==> src/rtl/rename_regfile_if.sv <==
// Decoder/ROB-side bus of the rename register file: commit, issue, operand
// lookup with ROB forwarding, and branch checkpoint control.
interface rename_regfile_if #(
    parameter int unsigned ROB_WIDTH = 4,
    parameter int unsigned NUM_RD    = 2,
    parameter int unsigned NUM_CKPT  = 4
);
    localparam int unsigned CK_W = $clog2(NUM_CKPT);

    logic                          rdy_in;
    logic                          clear;
    logic [4:0]                    commit_reg_id;
    logic [31:0]                   commit_val;
    logic [ROB_WIDTH-1:0]          commit_rob_id;
    logic [4:0]                    issue_reg_id;
    logic [ROB_WIDTH-1:0]          issue_rob_id;
    logic [5*NUM_RD-1:0]           get_reg;
    logic [32*NUM_RD-1:0]          get_val;
    logic [NUM_RD-1:0]             has_dep;
    logic [ROB_WIDTH*NUM_RD-1:0]   get_dep;
    logic [ROB_WIDTH*NUM_RD-1:0]   search_rob_id;
    logic [NUM_RD-1:0]             search_ready;
    logic [32*NUM_RD-1:0]          search_val;
    logic                          ckpt_save;
    logic [CK_W-1:0]               ckpt_id;
    logic                          ckpt_full;
    logic                          ckpt_release;
    logic                          ckpt_restore;
    logic [CK_W-1:0]               ckpt_restore_id;

    // Decoder / ROB side
    modport master (
        output rdy_in, clear, commit_reg_id, commit_val, commit_rob_id,
        output issue_reg_id, issue_rob_id, get_reg, search_ready, search_val,
        output ckpt_save, ckpt_release, ckpt_restore, ckpt_restore_id,
        input  get_val, has_dep, get_dep, search_rob_id, ckpt_id, ckpt_full
    );

    // Register file side
    modport slave (
        input  rdy_in, clear, commit_reg_id, commit_val, commit_rob_id,
        input  issue_reg_id, issue_rob_id, get_reg, search_ready, search_val,
        input  ckpt_save, ckpt_release, ckpt_restore, ckpt_restore_id,
        output get_val, has_dep, get_dep, search_rob_id, ckpt_id, ckpt_full
    );
endinterface

==> src/rtl/rename_regfile.sv <==
// Architectural register file with per-register rename tags, ROB-forwarded
// operand reads and a circular buffer of rename-table checkpoints.
module rename_regfile #(
    parameter int unsigned ROB_WIDTH = 4,
    parameter int unsigned NUM_RD    = 2,
    parameter int unsigned NUM_CKPT  = 4
) (
    input  logic           clk_in,
    input  logic           rst_in,
    rename_regfile_if.slave rf
);
    localparam int unsigned CK_W     = $clog2(NUM_CKPT);
    localparam int unsigned CNT_W    = CK_W + 1;
    localparam int unsigned NUM_REGS = 32;

    logic [31:0]          val_q    [NUM_REGS];
    logic [ROB_WIDTH-1:0] tag_q    [NUM_REGS];
    logic [NUM_REGS-1:0]  busy_q;
    logic [ROB_WIDTH-1:0] s_tag_q  [NUM_CKPT][NUM_REGS];
    logic [NUM_REGS-1:0]  s_busy_q [NUM_CKPT];
    logic [CK_W-1:0]      head_q;
    logic [CK_W-1:0]      tail_q;
    logic [CNT_W-1:0]     count_q;

    logic                 commit_en;
    logic                 issue_en;
    logic                 live_hit;
    logic [NUM_CKPT-1:0]  snap_hit;
    logic [ROB_WIDTH-1:0] tag_cc   [NUM_REGS];
    logic [NUM_REGS-1:0]  busy_cc;
    logic [ROB_WIDTH-1:0] tag_rs   [NUM_REGS];
    logic [NUM_REGS-1:0]  busy_rs;
    logic [CK_W-1:0]      head_rel;
    logic [CK_W-1:0]      restore_dist;
    logic [4:0]           rd_sel;

    // Commit tag matching, post-commit live table and restore candidate table
    always_comb begin
        commit_en = (rf.commit_reg_id != 5'd0);
        issue_en  = (rf.issue_reg_id != 5'd0);
        live_hit  = commit_en && busy_q[rf.commit_reg_id]
                    && (tag_q[rf.commit_reg_id] == rf.commit_rob_id);
        snap_hit  = '0;
        for (int unsigned j = 0; j < NUM_CKPT; j++) begin
            snap_hit[j] = commit_en && s_busy_q[j][rf.commit_reg_id]
                          && (s_tag_q[j][rf.commit_reg_id] == rf.commit_rob_id);
        end
        tag_cc  = tag_q;
        busy_cc = busy_q;
        if (live_hit) begin
            tag_cc[rf.commit_reg_id]  = '0;
            busy_cc[rf.commit_reg_id] = 1'b0;
        end
        tag_rs  = s_tag_q[rf.ckpt_restore_id];
        busy_rs = s_busy_q[rf.ckpt_restore_id];
        if (snap_hit[rf.ckpt_restore_id]) begin
            tag_rs[rf.commit_reg_id]  = '0;
            busy_rs[rf.commit_reg_id] = 1'b0;
        end
        // A release in the restore cycle moves head before the distance is taken
        head_rel     = head_q + CK_W'(rf.ckpt_release);
        restore_dist = rf.ckpt_restore_id - head_rel;
    end

    // Operand lookup with ROB forwarding, plus checkpoint status
    always_comb begin
        rf.get_val       = '0;
        rf.has_dep       = '0;
        rf.get_dep       = '0;
        rf.search_rob_id = '0;
        rd_sel           = '0;
        for (int unsigned k = 0; k < NUM_RD; k++) begin
            rd_sel = rf.get_reg[5*k +: 5];
            rf.get_dep[ROB_WIDTH*k +: ROB_WIDTH]       = tag_q[rd_sel];
            rf.search_rob_id[ROB_WIDTH*k +: ROB_WIDTH] = tag_q[rd_sel];
            rf.has_dep[k] = busy_q[rd_sel] & ~rf.search_ready[k];
            rf.get_val[32*k +: 32] = busy_q[rd_sel] ? rf.search_val[32*k +: 32]
                                                    : val_q[rd_sel];
        end
        rf.ckpt_full = (count_q == CNT_W'(NUM_CKPT));
        rf.ckpt_id   = tail_q;
    end

    // Table, snapshot and pointer update
    always_ff @(posedge clk_in) begin
        if (rst_in) begin
            for (int unsigned i = 0; i < NUM_REGS; i++) begin
                val_q[i] <= '0;
                tag_q[i] <= '0;
            end
            busy_q <= '0;
            for (int unsigned j = 0; j < NUM_CKPT; j++) begin
                for (int unsigned i = 0; i < NUM_REGS; i++) begin
                    s_tag_q[j][i] <= '0;
                end
                s_busy_q[j] <= '0;
            end
            head_q  <= '0;
            tail_q  <= '0;
            count_q <= '0;
        end else if (rf.rdy_in) begin
            if (commit_en) begin
                val_q[rf.commit_reg_id] <= rf.commit_val;
            end
            if (rf.clear) begin
                for (int unsigned i = 0; i < NUM_REGS; i++) begin
                    tag_q[i] <= '0;
                end
                busy_q  <= '0;
                head_q  <= '0;
                tail_q  <= '0;
                count_q <= '0;
            end else if (rf.ckpt_restore) begin
                tag_q   <= tag_rs;
                busy_q  <= busy_rs;
                head_q  <= head_rel;
                tail_q  <= rf.ckpt_restore_id;
                count_q <= {1'b0, restore_dist};
                for (int unsigned j = 0; j < NUM_CKPT; j++) begin
                    if (snap_hit[j]) begin
                        s_tag_q[j][rf.commit_reg_id]  <= '0;
                        s_busy_q[j][rf.commit_reg_id] <= 1'b0;
                    end
                end
            end else begin
                tag_q  <= tag_cc;
                busy_q <= busy_cc;
                // Issue lands after the commit clear so it wins on the same rd
                if (issue_en) begin
                    tag_q[rf.issue_reg_id]  <= rf.issue_rob_id;
                    busy_q[rf.issue_reg_id] <= 1'b1;
                end
                // Snapshot excludes this cycle's issue (the branch's own rd)
                for (int unsigned j = 0; j < NUM_CKPT; j++) begin
                    if (rf.ckpt_save && (CK_W'(j) == tail_q)) begin
                        s_tag_q[j]  <= tag_cc;
                        s_busy_q[j] <= busy_cc;
                    end else if (snap_hit[j]) begin
                        s_tag_q[j][rf.commit_reg_id]  <= '0;
                        s_busy_q[j][rf.commit_reg_id] <= 1'b0;
                    end
                end
                tail_q  <= tail_q + CK_W'(rf.ckpt_save);
                head_q  <= head_rel;
                count_q <= count_q + CNT_W'(rf.ckpt_save) - CNT_W'(rf.ckpt_release);
            end
        end
    end
endmodule

==> src/flat_wrapper.sv <==
// flat-port wrapper written by rule: the top's interface ports become plain ports
module rename_regfile_flat 
#(
    parameter int unsigned ROB_WIDTH = 4,
    parameter int unsigned NUM_RD    = 2,
    parameter int unsigned NUM_CKPT  = 4
)
  (clk_in, rst_in, rf_rdy_in, rf_clear, rf_commit_reg_id, rf_commit_val, rf_commit_rob_id, rf_issue_reg_id, rf_issue_rob_id, rf_get_reg, rf_search_ready, rf_search_val, rf_ckpt_save, rf_ckpt_release, rf_ckpt_restore, rf_ckpt_restore_id, rf_get_val, rf_has_dep, rf_get_dep, rf_search_rob_id, rf_ckpt_id, rf_ckpt_full);
  rename_regfile_if #(.ROB_WIDTH(ROB_WIDTH), .NUM_RD(NUM_RD), .NUM_CKPT(NUM_CKPT)) rf_i ();
  input  logic clk_in;
  input  logic rst_in;
  input wire logic [$bits(rf_i.rdy_in)-1:0] rf_rdy_in;
  input wire logic [$bits(rf_i.clear)-1:0] rf_clear;
  input wire logic [$bits(rf_i.commit_reg_id)-1:0] rf_commit_reg_id;
  input wire logic [$bits(rf_i.commit_val)-1:0] rf_commit_val;
  input wire logic [$bits(rf_i.commit_rob_id)-1:0] rf_commit_rob_id;
  input wire logic [$bits(rf_i.issue_reg_id)-1:0] rf_issue_reg_id;
  input wire logic [$bits(rf_i.issue_rob_id)-1:0] rf_issue_rob_id;
  input wire logic [$bits(rf_i.get_reg)-1:0] rf_get_reg;
  input wire logic [$bits(rf_i.search_ready)-1:0] rf_search_ready;
  input wire logic [$bits(rf_i.search_val)-1:0] rf_search_val;
  input wire logic [$bits(rf_i.ckpt_save)-1:0] rf_ckpt_save;
  input wire logic [$bits(rf_i.ckpt_release)-1:0] rf_ckpt_release;
  input wire logic [$bits(rf_i.ckpt_restore)-1:0] rf_ckpt_restore;
  input wire logic [$bits(rf_i.ckpt_restore_id)-1:0] rf_ckpt_restore_id;
  output wire logic [$bits(rf_i.get_val)-1:0] rf_get_val;
  output wire logic [$bits(rf_i.has_dep)-1:0] rf_has_dep;
  output wire logic [$bits(rf_i.get_dep)-1:0] rf_get_dep;
  output wire logic [$bits(rf_i.search_rob_id)-1:0] rf_search_rob_id;
  output wire logic [$bits(rf_i.ckpt_id)-1:0] rf_ckpt_id;
  output wire logic [$bits(rf_i.ckpt_full)-1:0] rf_ckpt_full;
  assign rf_i.rdy_in = rf_rdy_in;
  assign rf_i.clear = rf_clear;
  assign rf_i.commit_reg_id = rf_commit_reg_id;
  assign rf_i.commit_val = rf_commit_val;
  assign rf_i.commit_rob_id = rf_commit_rob_id;
  assign rf_i.issue_reg_id = rf_issue_reg_id;
  assign rf_i.issue_rob_id = rf_issue_rob_id;
  assign rf_i.get_reg = rf_get_reg;
  assign rf_i.search_ready = rf_search_ready;
  assign rf_i.search_val = rf_search_val;
  assign rf_i.ckpt_save = rf_ckpt_save;
  assign rf_i.ckpt_release = rf_ckpt_release;
  assign rf_i.ckpt_restore = rf_ckpt_restore;
  assign rf_i.ckpt_restore_id = rf_ckpt_restore_id;
  assign rf_get_val = rf_i.get_val;
  assign rf_has_dep = rf_i.has_dep;
  assign rf_get_dep = rf_i.get_dep;
  assign rf_search_rob_id = rf_i.search_rob_id;
  assign rf_ckpt_id = rf_i.ckpt_id;
  assign rf_ckpt_full = rf_i.ckpt_full;
  rename_regfile #(.ROB_WIDTH(ROB_WIDTH), .NUM_RD(NUM_RD), .NUM_CKPT(NUM_CKPT)) u_core (.clk_in(clk_in), .rst_in(rst_in), .rf(rf_i));
endmodule
==> config.mk <==
export PLATFORM = ihp-sg13g2
export DESIGN_NAME = rename_regfile_flat
export DESIGN_NICKNAME = d
export VERILOG_FILES = /design/src/rtl/rename_regfile_if.sv /design/src/rtl/rename_regfile.sv /design/src/flat_wrapper.sv
export SDC_FILE = /design/constraint.sdc
export NUM_CORES = 2
export LEC_CHECK = 0
export BUFFER_PORTS_ARGS = -buffer_cell sg13g2_buf_2
export CORE_MARGIN = 20
export CORE_UTILIZATION = 40
export CTS_CLUSTER_SIZE = 8
export DETAILED_ROUTE_END_ITERATION = 6
export GPL_ROUTABILITY_DRIVEN = 0
export GPL_TIMING_DRIVEN = 0
export SLEW_MARGIN = 20
export SYNTH_ARGS = -nofsm -noshare
export SYNTH_HDL_FRONTEND = slang
export SYNTH_SLANG_ARGS = --single-unit
==> constraint.sdc <==
create_clock -name clk_in -period 2.2 [get_ports clk_in]
set_clock_uncertainty 0.05 [all_clocks]
set_input_delay 0.11 -clock clk_in [delete_from_list [all_inputs] [get_ports clk_in]]
set_output_delay 0.11 -clock clk_in [all_outputs]
set_load 0.01 [all_outputs]
==> impl_results.md <==
* Metal4 routed WL at 180000 um
* Initial antenna violation count at 30
* Max-fanout violation count at 3
* CP Max Fanout at 10
* Tcrit/Tclk final at 141%
* FF-to-FF path depth at 16
* CP peak stage delay at 630 ps
* Vias in the first global route at 103000
* FF-to-FF Start: u_core.s_tag_q[0][54]
* Status: finished with violations
* Period minus WS final at 3090 ps
* R2r setup slk at -570 ps
* Final core occ at roughly 50%
* GRT overflow at 0
* Vert. Die Dim at between 700 and 800 um
* FMAX at 323 MHz
* Cell Rows at ~190
* Final wirelength at between 900000 and 1000000 um
* Sink Count at 1799
* Clk Tree Root Cell: buf_16
* Largest cells by area after synthesis: dfrbpq_1, mux4_1, o21ai_1
* Die X at between 700 and 800 um
* RSZ-0062 raised after global routing: true
* Vias per Instance at 7.74
* First-pass GRT wire length at 1150000 um
* Setup CP Type: in -> out
* Seq/Total Area, Yosys at 43.0%
* Largest net degree at the start of global routing at 9
* Final setup vio count at 1293
* Layout area overhead at 22.9%
* I/O pins at 220
* Pre-CTS WS at -4300 ps
* Skew-Pair Late Insertion Delay at 520 ps
* Post-route antenna net violation count at 0
* Synth Area per Inst at 17.6 um^2
* Worst path most repeated cell: buf_2
* Ys flop type: dfrbpq_1
* Core box area at 0.509 mm^2
* Share of layout cells above drive strength 1 at around 14%
* Min-Delay Path Class: in -> reg
* Critical Path Sink Type: output port
* Final Hold Violating Endpoints at 0
* CP Launch Type: primary input
* Vias after detailed routing at 117000
* Critical Path RT at ~2000 ps
* CP max stage cell: o21ai_1
* Drt pass-1 iters at 7
* Top-area cell type share of the netlist area at around 43%
* Cell variety after synth at 37
* Worst vdd ir at 17.7 mV
* Synth warnings at 1
* Die Area at 0.572 mm^2
* Pleak at 17700 nW
* Synth Instances at 11600
* Failing checks: DRC, fanout limit, setup timing
* Post-synthesis register bit count at 1799
* Initial drt markers at 17500
* Max-slew violation count at 0
* DR WL/cell at 60.3 um
* Aggregate global-route resource usage at 19.4%
* CTS tree: built
* Min-Delay Endpoint: u_core.busy_q[25]
* Nets@finish at 15200
* Hold Path Stages at 6
* Crit-path cells: buf_2 -> buf_8 -> buf_2 -> buf_4 -> buf_2 -> buf_1 -> buf_2 -> mux4_1 -> o21ai_1 -> o21ai_1 -> buf_2
* Detailed-route DRC error count at 8
* Buffers added on ports at 155
* Worst-path clk slew at around 30 ps
* Slew @ Worst Pin at 1020 ps
* CTS buffer count at approximately 300
* Setup ws final at -892 ps
* PwrDens at 340 mW/mm^2
* Relative slew slack at 59.5%
* Tap cells at 0
* Worst EP arrival at around 3000 ps
* Maximum root-to-sink buffer count at 4
* DRT Metal2 WL at between 300000 and 400000 um
* DP HPWL at 748000 um
* Metal3 WL post-DR at 364000 um
* Starting Density at 40.3%
* # H-tree levels at 6
* Leading area contributor after synthesis: dfrbpq_1
* Max Cap Violations at 0
* Reg-to-reg endpoint: u_core.busy_q[1]
* Min-delay src: rf_issue_reg_id[2]
* Mapped Area at 0.205 mm^2
==> cell usage in the layout, fill, tap and decap left out, drive strengths merged, types with 87 or more instances in the layout <==
cell type	n
mux4	851
a22oi	313
buf	3152
nand2	1593
o21ai	1969
nand3	725
nor2	193
nand4	91
mux2	402
nor2b	103
tiehi	1799
dfrbpq	1799
inv	557
nand2b	1118
and2	87
==> Yosys cell counts, types with 15 or more instances <==
cell type	n
a21oi_1	63
a21oi_2	19
a221oi_1	46
a22oi_1	313
and2_1	87
and3_1	15
buf_1	780
buf_16	29
buf_2	367
buf_4	256
buf_8	114
dfrbpq_1	1799
inv_1	556
mux2_1	402
mux4_1	851
nand2_1	1580
nand2b_1	1118
nand3_1	725
nand4_1	91
nor2_1	166
nor2_2	27
nor2b_1	101
nor3_1	19
nor3_2	34
nor4_1	21
o21ai_1	1969
or2_1	36
xnor2_1	18
==> metal layers <==
layer	vias up	track usage (%)	share of wire (%)
Metal5	-	2.61	5.0
Metal2	54800	38.3	35
Metal3	11900	29.0	40
Metal1	47900	-	-
Metal4	2409	9.20	20
==> stage by stage <==
step           cells  instance area (um^2)  hold slack, ps  TNS (ps)  power (W)
2_1_floorplan  13400                218000             205         0     0.0492
3_3_place_gp   13600                220000             245   -663590     0.0513
3_5_place_dp   14600                227000             249  -4699880     0.0519
4_1_cts        15000                249000            7.33   -477290     0.0846
5_1_grt        15100                252000            71.2   -354690     0.0864
6_report       15100                252000             159   -516710     0.0856
==> cell type report <==
type | instances | area [um^2]
antenna | 11 | 59.9
buffer | 1458 | 18000
clock buffer | 329 | 14900
clock inverter | 1 | 5.44
fill | 28400 | 257000
inverter | 556 | 3030
multi-input combinational | 7745 | 97700
sequential | 1799 | 88200
tie | 1799 | 13100
timing repair buffer | 1409 | 17000
==> cell families (layout without fill, tap and decap cells) <==
group / Yosys count / count (layout) / synth area share [%]
buf+inv: 2102 / 3753 / 9.62
flops: 1799 / 1799 / 43.0
simple gates: 4049 / 4049 / 16.7
xor+xnor: 25 / 25 / 0.177
other cells: 1 / 1810 / 0.00354
mux: 1253 / 1253 / 19.4
compound gates: 2418 / 2418 / 11.2
==> where the power goes <==
| part | switching [W] | total (W) | internal, W |
|---|---|---|---|
| registers | 0.0000773 | 0.0446 | 0.0445 |
| clock network | 0.0115 | 0.0332 | 0.0217 |
| logic | 0.00434 | 0.00784 | 0.00350 |
| total | 0.0159 | 0.0856 | 0.0697 |
==> repair_timing <==
action / CTS / global route
endpoints found under the setup margin: 1856 / 1844
pin swaps: 238 / 119
gates resized for setup: 1010 / 461
hold endpoints to repair: 235 / 0
setup buffers: 123 / 102
hold buffers: 44 / 0
==> how the worst max path moves through the flow <==
| stage | startpoint | to | depth (start not counted) | slack (ps) |
|---|---|---|---|---|
| floorplan | rf_commit_reg_id[0] | u_core.busy_q[16] | 15 | 280 |
| global placement | rf_get_reg[8] | rf_get_val[61] | 7 | -1330 |
| detailed placement | rf_commit_reg_id[1] | u_core.tag_q[120] | 24 | -4300 |
| CTS | u_core.busy_q[6] | rf_get_val[11] | 12 | -690 |
| global route | rf_get_reg[0] | rf_get_val[11] | 13 | -720 |
| finish | rf_get_reg[3] | rf_get_val[26] | 11 | -890 |
==> flip-flops by register name, indices dropped and copies added (netlist names) <==
signal             flops
u_core.val_q         992
u_core.count_q         3
u_core.rf.ckpt_id      2
u_core.head_q          2
u_core.s_tag_q       512
u_core.tag_q         128
u_core.s_busy_q      128
u_core.busy_q         32
==> worst max-delay path: cells and delay by family <==
family          cells  cell delay (ps)
buf+inv             8             1670
compound gates      2              770
mux                 1              260
Note: power is estimated with default switching activity, not from simulation.
